==> src/rtl/neureka_package.sv <==
// +-----------------------------------------------------------------------------+
// | neureka_package                                                             |
// | Shared constants and types for the NEUREKA TCDM port synchronizer.          |
// | Revision: 1.0                                                               |
// +-----------------------------------------------------------------------------+
`default_nettype none

package neureka_package;

  localparam int unsigned NEUREKA_PORT_SYNC_DEPTH = 2;
  localparam int unsigned TCDM_DW                 = 32;
  localparam int unsigned TCDM_AW                 = 32;

  typedef struct packed {
    logic [TCDM_DW-1:0] data;
  } tcdm_port_resp_t;

endpackage

`default_nettype wire

==> src/rtl/neureka_port_sync_fifo.sv <==
// +-----------------------------------------------------------------------------+
// | neureka_port_sync_fifo                                                      |
// | Per-port response FIFO with empty-bypass; push and pop may coincide.        |
// | Revision: 1.0                                                               |
// +-----------------------------------------------------------------------------+
`default_nettype none

module neureka_port_sync_fifo
  import neureka_package::*;
#(
  parameter int unsigned DEPTH = NEUREKA_PORT_SYNC_DEPTH
) (
  input  logic            clk_i,
  input  logic            rst_i,
  input  logic            push_i,
  input  tcdm_port_resp_t data_i,
  input  logic            pop_i,
  output logic            valid_o,
  output tcdm_port_resp_t data_o
);

  localparam int unsigned AW = (DEPTH > 1) ? $clog2(DEPTH) : 1;
  localparam int unsigned CW = $clog2(DEPTH + 1);

  tcdm_port_resp_t mem_q [DEPTH];
  logic [AW-1:0]   wptr_q, wptr_d;
  logic [AW-1:0]   rptr_q, rptr_d;
  logic [CW-1:0]   cnt_q, cnt_d;
  logic            empty, full, do_push, do_pop;

  function automatic logic [AW-1:0] ptr_inc(input logic [AW-1:0] p);
    return (p == AW'(DEPTH - 1)) ? '0 : p + AW'(1);
  endfunction

  assign empty   = (cnt_q == '0);
  assign full    = (cnt_q == CW'(DEPTH));
  assign valid_o = ~empty | push_i;
  assign data_o  = empty ? data_i : mem_q[rptr_q];

  // A push popped in the same cycle while empty bypasses storage entirely.
  assign do_push = push_i & ~(pop_i & empty);
  assign do_pop  = pop_i & ~empty;

  assign wptr_d = do_push ? ptr_inc(wptr_q) : wptr_q;
  assign rptr_d = do_pop  ? ptr_inc(rptr_q) : rptr_q;
  assign cnt_d  = cnt_q + CW'(do_push) - CW'(do_pop);

  always_ff @(posedge clk_i or posedge rst_i) begin
    if (rst_i) begin
      wptr_q <= '0;
      rptr_q <= '0;
      cnt_q  <= '0;
    end else begin
      wptr_q <= wptr_d;
      rptr_q <= rptr_d;
      cnt_q  <= cnt_d;
    end
  end

  always_ff @(posedge clk_i) begin
    if (do_push) mem_q[wptr_q] <= data_i;
  end

`ifndef SYNTHESIS
  always @(posedge clk_i) begin
    if (!rst_i) begin
      assert (!(push_i && full && !pop_i))
        else $error("neureka_port_sync_fifo: push into full FIFO without pop");
    end
  end
`endif

endmodule

`default_nettype wire

==> src/rtl/neureka_tcdm_port_sync.sv <==
// +-----------------------------------------------------------------------------+
// | neureka_tcdm_port_sync                                                      |
// | Splits one wide TCDM access into MP narrow ports and re-joins responses.    |
// | Optional stall counter: NEUREKA_TCDM_PORT_SYNC_PERF_EN.                     |
// | Revision: 1.0                                                               |
// +-----------------------------------------------------------------------------+
`default_nettype none

module neureka_tcdm_port_sync
  import neureka_package::*;
#(
  parameter int unsigned MP    = 9,
  parameter int unsigned DEPTH = NEUREKA_PORT_SYNC_DEPTH
) (
  input  logic                  clk_i,
  input  logic                  rst_i,
  input  logic                  req_i,
  output logic                  gnt_o,
  input  logic [31:0]           add_i,
  input  logic                  wen_i,
  input  logic [MP*4-1:0]       be_i,
  input  logic [MP*32-1:0]      data_i,
  output logic                  r_valid_o,
  output logic [MP*32-1:0]      r_data_o,
  output logic [MP-1:0]         tcdm_req_o,
  input  logic [MP-1:0]         tcdm_gnt_i,
  output logic [MP-1:0][31:0]   tcdm_add_o,
  output logic [MP-1:0]         tcdm_wen_o,
  output logic [MP-1:0][3:0]    tcdm_be_o,
  output logic [MP-1:0][31:0]   tcdm_data_o,
  input  logic [MP-1:0][31:0]   tcdm_r_data_i,
  input  logic [MP-1:0]         tcdm_r_valid_i,
  output logic [31:0]           perf_stall_cnt_o
);

  localparam int unsigned OW = $clog2(DEPTH + 1);
  localparam int unsigned PW = $clog2(DEPTH + 2);

  logic [MP-1:0]   granted_q, granted_d;
  logic [OW-1:0]   outstanding_q, outstanding_d;
  logic            credit_ok, all_valid, rd_gnt, issue;
  logic [MP-1:0]   fifo_valid;
  tcdm_port_resp_t fifo_head [MP];

  assign all_valid = &fifo_valid;
  assign r_valid_o = all_valid & ~rst_i;

  // A read may also issue while a wide response is being popped: the narrow
  // responses of the new request cannot land before that slot is freed.
  assign credit_ok = wen_i ? ((outstanding_q < OW'(DEPTH)) | all_valid) : 1'b1;
  assign issue     = req_i & credit_ok & ~rst_i;

  assign tcdm_req_o = {MP{issue}} & ~granted_q;
  assign gnt_o      = issue & (&(granted_q | tcdm_gnt_i));
  assign rd_gnt     = gnt_o & wen_i;

  assign granted_d = gnt_o ? '0 : (granted_q | (tcdm_gnt_i & tcdm_req_o));

  always_comb begin
    outstanding_d = outstanding_q;
    case ({rd_gnt, r_valid_o})
      2'b10:   outstanding_d = outstanding_q + OW'(1);
      2'b01:   outstanding_d = outstanding_q - OW'(1);
      default: outstanding_d = outstanding_q;
    endcase
  end

  always_ff @(posedge clk_i or posedge rst_i) begin
    if (rst_i) begin
      granted_q     <= '0;
      outstanding_q <= '0;
    end else begin
      granted_q     <= granted_d;
      outstanding_q <= outstanding_d;
    end
  end

  for (genvar ii = 0; ii < MP; ii++) begin : g_port
    logic [PW-1:0]   rd_pend_q, rd_pend_d;
    logic            push, rd_issue;
    tcdm_port_resp_t push_data;

    assign tcdm_add_o[ii]  = add_i + 32'(4 * ii);
    assign tcdm_wen_o[ii]  = wen_i;
    assign tcdm_be_o[ii]   = be_i[4*ii +: 4];
    assign tcdm_data_o[ii] = data_i[32*ii +: 32];

    // Only responses owed to granted reads enter the FIFO; write acks are dropped.
    assign rd_issue       = tcdm_req_o[ii] & tcdm_gnt_i[ii] & wen_i;
    assign push           = tcdm_r_valid_i[ii] & (rd_pend_q != '0);
    assign push_data.data = tcdm_r_data_i[ii];
    assign rd_pend_d      = rd_pend_q + PW'(rd_issue) - PW'(push);

    always_ff @(posedge clk_i or posedge rst_i) begin
      if (rst_i) rd_pend_q <= '0;
      else       rd_pend_q <= rd_pend_d;
    end

    neureka_port_sync_fifo #(
      .DEPTH (DEPTH)
    ) i_fifo (
      .clk_i   (clk_i),
      .rst_i   (rst_i),
      .push_i  (push),
      .data_i  (push_data),
      .pop_i   (r_valid_o),
      .valid_o (fifo_valid[ii]),
      .data_o  (fifo_head[ii])
    );

    assign r_data_o[32*ii +: 32] = fifo_head[ii].data;
  end

`ifdef NEUREKA_TCDM_PORT_SYNC_PERF_EN
  logic [31:0] stall_cnt_q, stall_cnt_d;

  assign stall_cnt_d = (req_i & ~gnt_o & ~(&stall_cnt_q)) ? stall_cnt_q + 32'd1 : stall_cnt_q;

  always_ff @(posedge clk_i or posedge rst_i) begin
    if (rst_i) stall_cnt_q <= '0;
    else       stall_cnt_q <= stall_cnt_d;
  end

  assign perf_stall_cnt_o = stall_cnt_q;
`else
  assign perf_stall_cnt_o = '0;
`endif

endmodule

`default_nettype wire
==> config.mk <==
export PLATFORM = ihp-sg13g2
export DESIGN_NAME = neureka_tcdm_port_sync
export DESIGN_NICKNAME = d
export VERILOG_FILES = /design/src/rtl/neureka_package.sv /design/src/rtl/neureka_port_sync_fifo.sv /design/src/rtl/neureka_tcdm_port_sync.sv
export SDC_FILE = /design/constraint.sdc
export NUM_CORES = 1
export LEC_CHECK = 0
export BUFFER_PORTS_ARGS = -buffer_cell sg13g2_buf_2
export CAP_MARGIN = 10
export CORE_AREA = 20 20 534 537
export DETAILED_ROUTE_END_ITERATION = 16
export DIE_AREA = 0 0 554 557
export GPL_ROUTABILITY_DRIVEN = 0
export PLACE_DENSITY = 0.57
export SLEW_MARGIN = 20
export SYNTH_ARGS = -nofsm -noshare
export SYNTH_HDL_FRONTEND = slang
export SYNTH_HIERARCHICAL = 1
export SYNTH_SLANG_ARGS = --single-unit
==> constraint.sdc <==
create_clock -name clk_i -period 2.3 [get_ports clk_i]
set_input_delay 0.23 -clock clk_i [delete_from_list [all_inputs] [get_ports clk_i]]
set_output_delay 0.23 -clock clk_i [all_outputs]
set_load 0.02 [all_outputs]
==> results of run 1 <==
==> metrics by stage <==
step           std cells  utilization, %
6_report            5524            32.5
4_1_cts             5423            31.9
3_3_place_gp        5140            28.9
2_1_floorplan       4517               -
5_1_grt             5524            32.5
3_5_place_dp        5140            28.9
==> sequential cells by signal (all words and copies together) (netlist names) <==
signal / count
g_port.i_fifo/wptr_q: 9
g_port.i_fifo/rptr_q: 9
g_port.rd_pend_q: 18
g_port.i_fifo/mem_q: 576
granted_q: 9
g_port.i_fifo/cnt_q: 18
outstanding_q: 2
==> cells by family after synthesis <==
kind of cell,Yosys count,share of synthesized area [%]
buffers and inverters,742,8.38
AND/OR/NAND/NOR,1006,12.5
XOR/XNOR,256,5.64
flip-flops,641,47.7
other,10,0.110
multiplexers,587,16.2
AO/OA/AOI/OAI,677,9.51
==> cells in the final DEF, fill, tap and decap left out, types with 5 or more instances in the layout <==
| master | Yosys | routed |
|---|---|---|
| buf_16 | 0 | 113 |
| buf_8 | 1 | 13 |
| dfrbpq_2 | 0 | 7 |
| a21oi_2 | 18 | 18 |
| and4_1 | 8 | 8 |
| tiehi | 9 | 576 |
| dlygate4sd3_1 | 0 | 242 |
| nand3_1 | 24 | 24 |
| xnor2_1 | 164 | 164 |
| a21oi_1 | 329 | 329 |
| nand2_1 | 445 | 442 |
| nor2_1 | 121 | 111 |
| nand2b_1 | 26 | 26 |
| a22oi_1 | 9 | 9 |
| and2_1 | 12 | 11 |
| nor2_2 | 10 | 20 |
| inv_1 | 46 | 44 |
| buf_1 | 600 | 362 |
| o21ai_1 | 319 | 319 |
| nor2b_1 | 308 | 308 |
| xor2_1 | 92 | 92 |
| inv_2 | 0 | 5 |
| tielo | 1 | 32 |
| buf_4 | 6 | 6 |
| nor3_1 | 23 | 22 |
| dfrbpq_1 | 641 | 634 |
| mux2_1 | 587 | 587 |
| buf_2 | 89 | 964 |
| and3_1 | 13 | 13 |
| nand4_1 | 7 | 7 |
==> worst paths after layout <==
kind                                            from                       endpoint  slack [ns]  cells after the start
max                                tcdm_r_valid_i[2]   g_port[5].i_fifo/mem_q[1][9]        0.14                     15
min                               tcdm_r_data_i[252]  g_port[7].i_fifo/mem_q[0][28]        0.10                      2
max reg2reg                g_port[2].i_fifo/cnt_q[1]   g_port[5].i_fifo/mem_q[1][9]        0.26                     12
min reg2reg                  g_port[6].i_fifo/wptr_q        g_port[6].i_fifo/wptr_q        0.28                      1
max in group asynchronous                      rst_i         g_port[4].rd_pend_q[1]        1.34                      5
min in group asynchronous                      rst_i        g_port[0].i_fifo/rptr_q        0.26                      2
==> per-layer routing <==
layer | share of wire (%) | up-vias | routed length (um) | track usage, %
Metal1 | - | 15700 | - | -
Metal2 | 42 | 14500 | 88500 | 15.7
Metal3 | 53 | 602 | 112000 | 16.5
Metal4 | 2.0 | 90 | 4190 | 0.341
Metal5 | 2.3 | - | 4890 | 0.692
==> what timing repair did <==
| item | 4_1_cts | 5_1_grt |
|---|---|---|
| setup endpoints to repair | 9 | 308 |
| endpoints found under the hold margin | 303 | 151 |
| setup buffers | 2 | 23 |
| pin swaps | 1 | 16 |
| hold buffers | 164 | 78 |
| gates resized for setup | 3 | 68 |
==> power by group <==
| part | total [mW] | internal [mW] | switching, mW |
|---|---|---|---|
| Clock | 10.8 | 7.16 | 3.66 |
| Sequential | 22.4 | 21.0 | 1.40 |
| Combinational | 13.7 | 6.10 | 7.55 |
| Total | 46.9 | 34.3 | 12.6 |
==> cell type report <==
class | instances | area (sq um) | area share, %
clock buffers | 114 | 5150 | 6.00
clock inverters | 3 | 18.1 | 0.0211
multi-input cells | 2526 | 28900 | 33.7
tie cells | 608 | 4410 | 5.14
repair buffers | 1586 | 15700 | 18.3
inverters | 46 | 258 | 0.300
flip-flops and latches | 641 | 31400 | 36.6
==> cell usage after synthesis, drive strengths merged <==
| library cell | count |
|---|---|
| buf | 696 |
| dfrbpq | 641 |
| mux2 | 587 |
| nand2 | 445 |
| a21oi | 347 |
| o21ai | 319 |
| nor2b | 308 |
| xnor2 | 164 |
| nor2 | 131 |
| xor2 | 92 |
| inv | 46 |
| nand2b | 26 |
| nor3 | 26 |
| nand3 | 24 |
| and3 | 13 |
| and2 | 12 |
| a22oi | 9 |
| tiehi | 9 |
| and4 | 8 |
| nand4 | 7 |
| or2 | 3 |
| a221oi | 2 |
| nor4 | 2 |
| or3 | 1 |
| tielo | 1 |
==> impl_metrics.py, run 1 <==
metrics = {
    "layout": {
        "final_cell_area_sq_um": 85900,
        "inserted_diodes": 0,
        "count_of_filler_cells_inserted_in_the_layout": 17000,
        "finalNetCount": 6173,
        "final_layout_size_suffix_gt1_share_pct": 20.9,
        "synthToLayoutAreaGrowth_pct": 30.4,
    },
    "worst_setup_path": {
        "timing.critical_path.slowest_stage_cell": "dlygate4sd3_1",
        "worst-endpoint-arrival_ns": 2.39,
        "critPathRequiredTime_ns": 2.53,
        "worst_path_largest_cell_delay_ns": 0.39,
        "critical_path.top_delay_family": "buffers and inverters",
        "most_prevalent_standard_cell_on_the_critical_path": "buf_2",
        "path_buf_inv": 8,
        "criticalPathCategory": "primary input to register",
        "worstPathCellList": "dlygate4sd3_1 -> buf_2 -> o21ai_1 -> inv_1 -> inv_1 -> nand2_1 -> nand4_1 -> nor3_2 -> and2_2 -> buf_8 -> buf_1 -> a21oi_2 -> buf_2 -> buf_2 -> mux2_1",
        "startpoint_type": "primary input",
        "end_kind": "register",
        "critical_path.max_fanout": 8,
    },
    "global_route": {
        "number_of_global_route_vias_before_repair": 32400,
        "grt_first_pass_wirelength_mm": 283,
        "grt_max_degree": 17,
        "grt.total_usage_pct": 8.35,
        "grt_antenna_before_repair": 18,
        "grt_overflow": 0,
    },
    "power_and_ir_drop": {
        "peak_vdd_ir_v": 0.0101,
        "power-per-cell-area_nw_per_um2": 546,
        "cellLeakagePower_nw": 11700,
        "power_mw": 46.9,
    },
    "route": {
        "via_per_inst": 5.59,
        "via_count": 30900,
        "wl_mm": 210,
        "dr.first_iter.drc_count": 1304,
        "avgRoutedWirePerCell_um": 38.0,
        "ant_nets": 0,
        "drc": 0,
        "detailedRoute.firstPassIterationCount": 5,
    },
    "sta": {
        "total_of_endpoints_with_negative_setup_slack_in_the_final_report": 0,
        "timing.final.hold_violations": 0,
        "layout_setup_ws_ns": 0.140,
        "slew_violations": 0,
        "period_minus_slack_ns": 2.16,
        "layout_skew_ns": 0.0554,
        "timing.setup.tns_ns": 0,
        "post-route-period-util_pct": 93.9,
        "fmaxAchievable_mhz": 463,
        "holdWs_ns": 0.103,
        "grt_setup_unrepaired": "yes",
        "normalized_max_slew_margin_pct": 82.5,
        "fanout_violations": 1,
        "slew_worst_pin_ns": 0.439,
    },
    "logic_synthesis": {
        "synthesis.yosys.warnings": 12,
        "syn_inst": 3919,
        "synth.largest_area_cell": "dfrbpq_1",
        "synth_area_sq_um": 65900,
        "ys_seq_elements": 641,
        "synth_top_area_share_pct": 47.7,
        "synth_top_cells_by_area": "dfrbpq_1 (48%), mux2_1 (16%), buf_1 (6.6%)",
        "synthDistinctLibCells": 31,
        "synthesis.area_per_instance_sq_um": 16.8,
        "synth_seq_area_share_pct": 47.7,
    },
    "clock_network": {
        "cts_max_level": 4,
        "clk-insertion-delay-late_ns": 0.38,
        "cts-root-to-sink-buffers": 3,
        "cts_num_sinks": 641,
        "cts_root_buffer": "buf_16",
        "tritoncts_clock_tree": "done",
        "clkSlewWorstSetupHoldPaths_ns": 0.03,
        "cts_made_buffers": 98,
    },
    "die": {
        "fp.dieW_um": 554,
        "count_of_standard_cell_rows": 136,
        "die_height_um": 557,
        "num_tap_cells": 0,
        "core_area_sq_um": 264000,
        "num_io_pins": 1618,
        "floorplan.initialDensity_pct": 25.0,
        "design.die.area_sq_um": 309000,
    },
    "status": {
        "outcome": "complete, but fails checks",
        "violated_checks": "max-fanout violations",
    },
    "min_path": {
        "min_path_type": "primary input to register",
    },
    "placement": {
        "hpwl_mm": 176,
        "dpl-instance-area_sq_um": 76300,
        "port-buffer-count": 917,
        "worst_slack_at_placement_ns": 0.119,
    },
    "run": {
        "drv.max_cap_violation_count": 0,
    },
}
(Power assumes the default switching activity.)
==> run 2: changes to the inputs <==
BUFFER_PORTS_ARGS = -buffer_cell sg13g2_buf_4   (was -buffer_cell sg13g2_buf_2)
==> run 2 against run 1 <==
Effect of this change:
- the run still ends with max-fanout violations unresolved
- die area unchanged
- critical endpoint is now r_data_o[4]
- combinational power is 9% higher
- worst setup slack improved by 0.11 ns
==> impl_metrics.py, run 2 (same netlist as run 1, synthesis figures left out) <==
metrics = {
    "sta": {
        "timing.final.hold_violations": 0,
        "layout_setup_ws_ns": 0.248,
        "slew_violations": 0,
        "normalized_max_slew_margin_pct": 75.7,
        "slew_worst_pin_ns": 0.611,
        "fmaxAchievable_mhz": 487,
        "layout_skew_ns": 0.0251,
        "total_of_endpoints_with_negative_setup_slack_in_the_final_report": 0,
        "period_minus_slack_ns": 2.05,
        "holdWs_ns": 0.0848,
        "timing.setup.tns_ns": 0,
        "post-route-period-util_pct": 89.2,
        "fanout_violations": 1,
    },
    "clock_network": {
        "cts_root_buffer": "buf_16",
        "cts-root-to-sink-buffers": 3,
        "clkSlewWorstSetupHoldPaths_ns": 0.03,
        "cts_num_sinks": 641,
        "tritoncts_clock_tree": "done",
        "cts_max_level": 4,
        "clk-insertion-delay-late_ns": 0.36,
        "cts_made_buffers": 98,
    },
    "layout": {
        "final_cell_area_sq_um": 91000,
        "inserted_diodes": 0,
        "largest_registers": "g_port.i_fifo/mem_q x576, g_port.i_fifo/cnt_q x18, g_port.rd_pend_q x18",
        "synthToLayoutAreaGrowth_pct": 38.1,
        "finalNetCount": 6174,
        "layout.cells.most_common": "buf_4",
        "largest_reg_flops": 576,
        "final_layout_size_suffix_gt1_share_pct": 20.4,
        "utilization_pct": 34.5,
        "layout_common_cells": "buf_4 (931), dfrbpq_1 (641), mux2_1 (587)",
        "layoutNonFillerInstCount": 5525,
        "count_of_filler_cells_inserted_in_the_layout": 16700,
        "largest_register": "g_port.i_fifo/mem_q",
    },
    "route": {
        "drc": 0,
        "avgRoutedWirePerCell_um": 38.6,
        "wl_mm": 213,
        "dr.first_iter.drc_count": 1201,
        "ant_nets": 0,
        "detailedRoute.firstPassIterationCount": 4,
        "via_per_inst": 5.52,
        "via_count": 30500,
    },
    "power_and_ir_drop": {
        "switchingPower_mw": 12.8,
        "power_mw": 48.2,
        "cellLeakagePower_nw": 11500,
        "combPwrFrac_pct": 31.2,
        "internal_power_mw": 35.4,
        "peak_vdd_ir_v": 0.0175,
        "power.clock.fraction_pct": 22.4,
        "share_seq_of_total_power_pct": 46.5,
        "power-per-cell-area_nw_per_um2": 530,
        "p_sw_share_pct": 26.5,
    },
    "global_route": {
        "grt_max_degree": 17,
        "grt_antenna_before_repair": 9,
        "grt_overflow": 0,
        "grt_first_pass_wirelength_mm": 289,
        "grt.total_usage_pct": 8.56,
        "number_of_global_route_vias_before_repair": 32700,
    },
    "run": {
        "drv.max_cap_violation_count": 0,
    },
    "worst_setup_path": {
        "timing.critical_path.slowest_stage_cell": "dfrbpq_1",
        "crit-reg2reg-capture": "g_port[3].i_fifo/mem_q[0][8]",
        "critPathRequiredTime_ns": 2.07,
        "critical_path.top_delay_family": "buffers and inverters",
        "path_buf_inv": 6,
        "criticalPathCategory": "register to primary output",
        "most_prevalent_standard_cell_on_the_critical_path": "buf_1",
        "startpoint_type": "register",
        "critical_path.max_fanout": 8,
        "worst-endpoint-arrival_ns": 1.82,
        "r2r_cells": 12,
        "end_kind": "primary output",
        "worstPathCellList": "nor2_2 -> buf_2 -> buf_1 -> buf_1 -> buf_1 -> buf_1 -> nand2_1 -> o21ai_1 -> buf_4",
        "setup.reg_to_reg.worst_slack_ns": 0.25,
        "timing.rr.start": "g_port[6].rd_pend_q[1]",
        "worst_path_largest_cell_delay_ns": 0.22,
    },
    "min_path": {
        "hold_path_startpoint": "tcdm_r_data_i[287]",
        "hold_critical_path_depth": 2,
        "timing.hold.worst_endpoint": "g_port[8].i_fifo/mem_q[0][31]",
        "min_path_type": "primary input to register",
    },
    "die": {
        "die_height_um": 557,
        "design.die.area_sq_um": 309000,
        "core_area_sq_um": 264000,
        "floorplan.initialDensity_pct": 25.0,
        "count_of_standard_cell_rows": 136,
        "num_tap_cells": 0,
        "fp.dieW_um": 554,
        "num_io_pins": 1618,
    },
    "placement": {
        "dpl-instance-area_sq_um": 81200,
        "hpwl_mm": 180,
        "worst_slack_at_placement_ns": 0.134,
        "dp.cells": 5126,
        "port-buffer-count": 917,
    },
    "status": {
        "outcome": "complete, but fails checks",
        "violated_checks": "max-fanout violations",
    },
}
## run 2: cell count changes in the layout (fill, tap and decap cells not counted), moves of 3 or more
| cell | before | now |
|---|---|---|
| buf_8 | 13 | 1 |
| buf_2 | 964 | 39 |
| dfrbpq_2 | 7 | 0 |
| dlygate4sd3_1 | 242 | 275 |
| nand2_1 | 442 | 445 |
| nand2_2 | 3 | 0 |
| buf_4 | 6 | 931 |
| inv_2 | 5 | 1 |
| dfrbpq_1 | 634 | 641 |
| buf_1 | 362 | 341 |
| inv_1 | 44 | 48 |
## run 2: power by group through the flow
stage	Combinational [mW]	Sequential [mW]	Clock, mW
after floorplan	8.67	22.0	0
after global placement	14.7	22.5	0
after detailed placement	14.8	22.5	0
after CTS	15.1	22.4	11.0
after global routing	16.4	22.7	11.4
final	15.0	22.4	10.8
## run 2: metal layers
layer,global-route usage [%],routed length [um],up-vias
Metal5,0.759,5150,-
Metal4,0.310,3620,78
Metal3,17.0,115000,516
Metal2,16.0,89400,14200
Metal1,-,-,15700
## run 2: final cells by class
class | count | area (sq um) | area share, %
inverters | 46 | 252 | 0.277
clock buffers | 113 | 5130 | 5.63
flip-flops and latches | 641 | 31400 | 34.5
tie cells | 608 | 4410 | 4.85
clock inverters | 4 | 27.2 | 0.0299
repair buffers | 1587 | 20900 | 22.9
multi-input cells | 2526 | 28900 | 31.8
## run 2: how the worst max path moves through the flow
| stage | startpoint | endpoint | slack [ns] | depth (start not counted) |
|---|---|---|---|---|
| finish | g_port[0].i_fifo/cnt_q[1] | r_data_o[4] | 0.25 | 9 |
| global route | g_port[3].rd_pend_q[1] | tcdm_req_o[3] | -0.02 | 11 |
| CTS | g_port[7].i_fifo/cnt_q[0] | r_data_o[226] | 0.009 | 8 |
| detailed placement | add_i[8] | tcdm_add_o[158] | 0.13 | 9 |
| global placement | add_i[8] | tcdm_add_o[94] | 0.14 | 9 |
| floorplan | g_port[3].i_fifo/cnt_q[0] | g_port[0].i_fifo/mem_q[0][0] | 0.43 | 11 |
## run 2: repair_timing
action	4_1_cts	5_1_grt
setup buffers	3	4
pin swaps	2	3
setup endpoints to repair	14	54
endpoints found under the hold margin	351	155
hold buffers	195	80
gates resized for setup	8	22
## run 2: worst reg2reg max path: cells and delay by family, from the launching register on
kind                   cells  stage delay [ns]
buffers and inverters      5             0.79
AND/OR/NAND/NOR            4             0.45
AO/OA/AOI/OAI              2             0.32
flip-flops                 1             0.22
multiplexers               1             0.18
==> run 3: changes to the inputs <==
GPL_TIMING_DRIVEN = 1   (was not set)
SETUP_SLACK_MARGIN = 0.4   (was not set)
SKIP_LAST_GASP = 1   (was not set)
==> run 3 against run 2 <==
Effect of this change:
- core utilization is 0.78 points higher
- fmax is 6.1% higher
- clock-buffer cell count stayed put
- wire length is 1.2% higher
- non-clock buffer count is 90 higher
- combinational power is 5% higher
- clock skew hardly changed
- highest routed layer unchanged
- hold slack worse by 0.0019 ns
- largest cell class unchanged
- cell area is 2.3% higher
- final cell count is 1.6% higher
- worst setup slack better by 0.12 ns
- the flow still finishes with violations (max-fanout violations)
==> impl_metrics.py, run 3 (same netlist as run 1, synthesis figures left out) <==
metrics = {
    "route": {
        "ant_nets": 0,
        "avgRoutedWirePerCell_um": 38.4,
        "detailroute.wirelength.metal3_mm": 116,
        "detailedRoute.firstPassIterationCount": 5,
        "via_count": 30800,
        "wl_metal4_mm": 3.34,
        "via_per_inst": 5.49,
        "wl_mm": 216,
        "dr.first_iter.drc_count": 1272,
        "drt-metal2-wl_mm": 91.4,
        "drc": 0,
    },
    "sta": {
        "period_minus_slack_ns": 1.93,
        "normalized_max_slew_margin_pct": 77.1,
        "fmaxAchievable_mhz": 517,
        "grt_setup_unrepaired": "yes",
        "layout_skew_ns": 0.0251,
        "post-route-period-util_pct": 84.1,
        "slew_violations": 0,
        "total_of_endpoints_with_negative_setup_slack_in_the_final_report": 0,
        "slew_worst_pin_ns": 0.575,
        "fanout_violations": 1,
        "timing.final.hold_violations": 0,
        "timing.setup.tns_ns": 0,
    },
    "worst_setup_path": {
        "timing.critical_path.slowest_stage_cell": "dfrbpq_2",
        "end_kind": "primary output",
        "worst_path_largest_cell_delay_ns": 0.21,
        "worst-endpoint-arrival_ns": 1.70,
        "critPathRequiredTime_ns": 2.07,
        "worstPathCellList": "o21ai_1 -> inv_2 -> inv_1 -> nand2_1 -> nand3_1 -> nor3_2 -> buf_2 -> o21ai_1 -> buf_2 -> nor2_2 -> buf_8",
        "setup.reg_to_reg.worst_slack_ns": 0.50,
        "crit-reg2reg-capture": "g_port[8].i_fifo/mem_q[1][25]",
        "critical_path.top_delay_family": "buffers and inverters",
        "path_buf_inv": 5,
        "criticalPathCategory": "register to primary output",
        "critical_path.max_fanout": 6,
        "startpoint_type": "register",
        "timing.rr.start": "g_port[1].rd_pend_q[0]",
        "r2r_cells": 13,
    },
    "layout": {
        "finalNetCount": 6264,
        "final_layout_size_suffix_gt1_share_pct": 24.0,
        "inserted_diodes": 0,
        "count_of_filler_cells_inserted_in_the_layout": 16600,
        "layoutNonFillerInstCount": 5615,
        "final-seq-area_sq_um": 31500,
        "synthToLayoutAreaGrowth_pct": 41.2,
        "largest_register": "g_port.i_fifo/mem_q",
        "layout_common_cells": "buf_4 (947), dfrbpq_1 (607), mux2_1 (587)",
        "largest_reg_flops": 576,
        "utilization_pct": 35.2,
        "multi_input_area_sq_um": 29100,
        "layout.cells.most_common": "buf_4",
        "largest_registers": "g_port.i_fifo/mem_q x576, g_port.i_fifo/cnt_q x18, g_port.rd_pend_q x18",
    },
    "die": {
        "fp.dieW_um": 554,
        "count_of_standard_cell_rows": 136,
        "floorplan.initialDensity_pct": 25.0,
        "num_tap_cells": 0,
        "num_io_pins": 1618,
        "design.die.area_sq_um": 309000,
        "die_height_um": 557,
        "core_area_sq_um": 264000,
    },
    "clock_network": {
        "cts-root-to-sink-buffers": 3,
        "cts_root_buffer": "buf_16",
        "cts_max_level": 4,
        "cts_made_buffers": 98,
        "clk-insertion-delay-late_ns": 0.36,
        "clkSlewWorstSetupHoldPaths_ns": 0.03,
        "cts_num_sinks": 641,
        "tritoncts_clock_tree": "done",
    },
    "power_and_ir_drop": {
        "power_mw": 49.0,
        "share_seq_of_total_power_pct": 45.7,
        "switchingPower_mw": 12.9,
        "combPwrFrac_pct": 32.2,
        "peak_vdd_ir_v": 0.0211,
        "power-per-cell-area_nw_per_um2": 527,
        "cellLeakagePower_nw": 11400,
        "power.clock.fraction_pct": 22.0,
        "internal_power_mw": 36.1,
        "p_sw_share_pct": 26.4,
    },
    "global_route": {
        "grt_antenna_before_repair": 9,
        "grt_max_degree": 17,
        "grt_overflow": 0,
        "number_of_global_route_vias_before_repair": 32900,
        "grt_first_pass_wirelength_mm": 291,
        "grt.total_usage_pct": 8.62,
    },
    "placement": {
        "port-buffer-count": 917,
        "dp.cells": 5126,
        "hpwl_mm": 180,
    },
    "status": {
        "outcome": "complete, but fails checks",
        "violated_checks": "max-fanout violations",
    },
    "run": {
        "drv.max_cap_violation_count": 0,
    },
    "min_path": {
        "min_path_type": "primary input to register",
        "hold_critical_path_depth": 2,
        "timing.hold.worst_endpoint": "g_port[8].i_fifo/mem_q[0][31]",
        "hold_path_startpoint": "tcdm_r_data_i[287]",
    },
}
[run 3: changes by cell type in the layout (fill, tap and decap cells not counted), moves of 10 or more]
cell / change
dfrbpq_1: -34
nor2_1: -10
buf_1: -47
buf_8: +48
buf_2: +69
nor2_2: +10
dfrbpq_2: +34
buf_4: +16
nand2_1: -15
nand2_2: +15
[run 3: through the flow]
| step | worst slack (ns) | hold WS (ns) | cell area, sq um |
|---|---|---|---|
| floorplan | 0.429 | 0.264 | 70200 |
| global placement | 0.140 | 0.272 | 81200 |
| detailed placement | 0.134 | 0.275 | 81200 |
| CTS | 0.285 | 0.0000119 | 90700 |
| global route | 0.173 | 0.0162 | 93000 |
| finish | 0.367 | 0.0829 | 93000 |
[run 3: worst reg2reg max path, delay by kind of cell, from the launching register on]
| family | cells | stage delay, ns |
|---|---|---|
| buffers and inverters | 6 | 0.66 |
| AND/OR/NAND/NOR | 4 | 0.33 |
| AO/OA/AOI/OAI | 2 | 0.32 |
| flip-flops | 1 | 0.20 |
| multiplexers | 1 | 0.18 |
[run 3: layout make-up]
class / count / share of cell area [%]
inverters: 46 / 0.287
clock inverters: 4 / 0.0292
multi-input cells: 2526 / 31.2
repair buffers: 1677 / 24.4
tie cells: 608 / 4.74
flip-flops and latches: 641 / 33.8
clock buffers: 113 / 5.51
[run 3: power groups by stage]
stage	clock (mW)	combinational, mW	sequential (mW)
final	10.8	15.8	22.4
after global routing	11.4	17.2	22.7
after CTS	11.0	15.6	22.4
after detailed placement	0	14.8	22.5
after global placement	0	14.7	22.5
after floorplan	0	8.67	22.0
[run 3: worst max-delay path by stage]
stage,start,endpoint,cells past startpoint
after floorplan,g_port[3].i_fifo/cnt_q[0],g_port[0].i_fifo/mem_q[0][0],11
after global placement,add_i[8],tcdm_add_o[94],9
after detailed placement,add_i[8],tcdm_add_o[158],9
after CTS,g_port[1].rd_pend_q[0],tcdm_req_o[3],11
after global routing,g_port[3].rd_pend_q[1],tcdm_req_o[3],11
final,g_port[1].rd_pend_q[0],tcdm_req_o[0],11
[run 3: timing repair]
item                                    in CTS  in global routing
hold buffers                               195                 80
resized for setup                          175                139
endpoints found under the hold margin      351                155
pin swaps                                   39                 41
setup buffers                               50                 47
endpoints found under the setup margin     797                603
[run 3: metal layers]
layer   global-route usage, %  up-vias  part of all wire [%]
Metal1                      -    15900                     -
Metal2                   16.1    14300                    42
Metal3                   17.0      492                    54
Metal4                  0.310       78                   1.5
Metal5                  0.759        -                   2.4
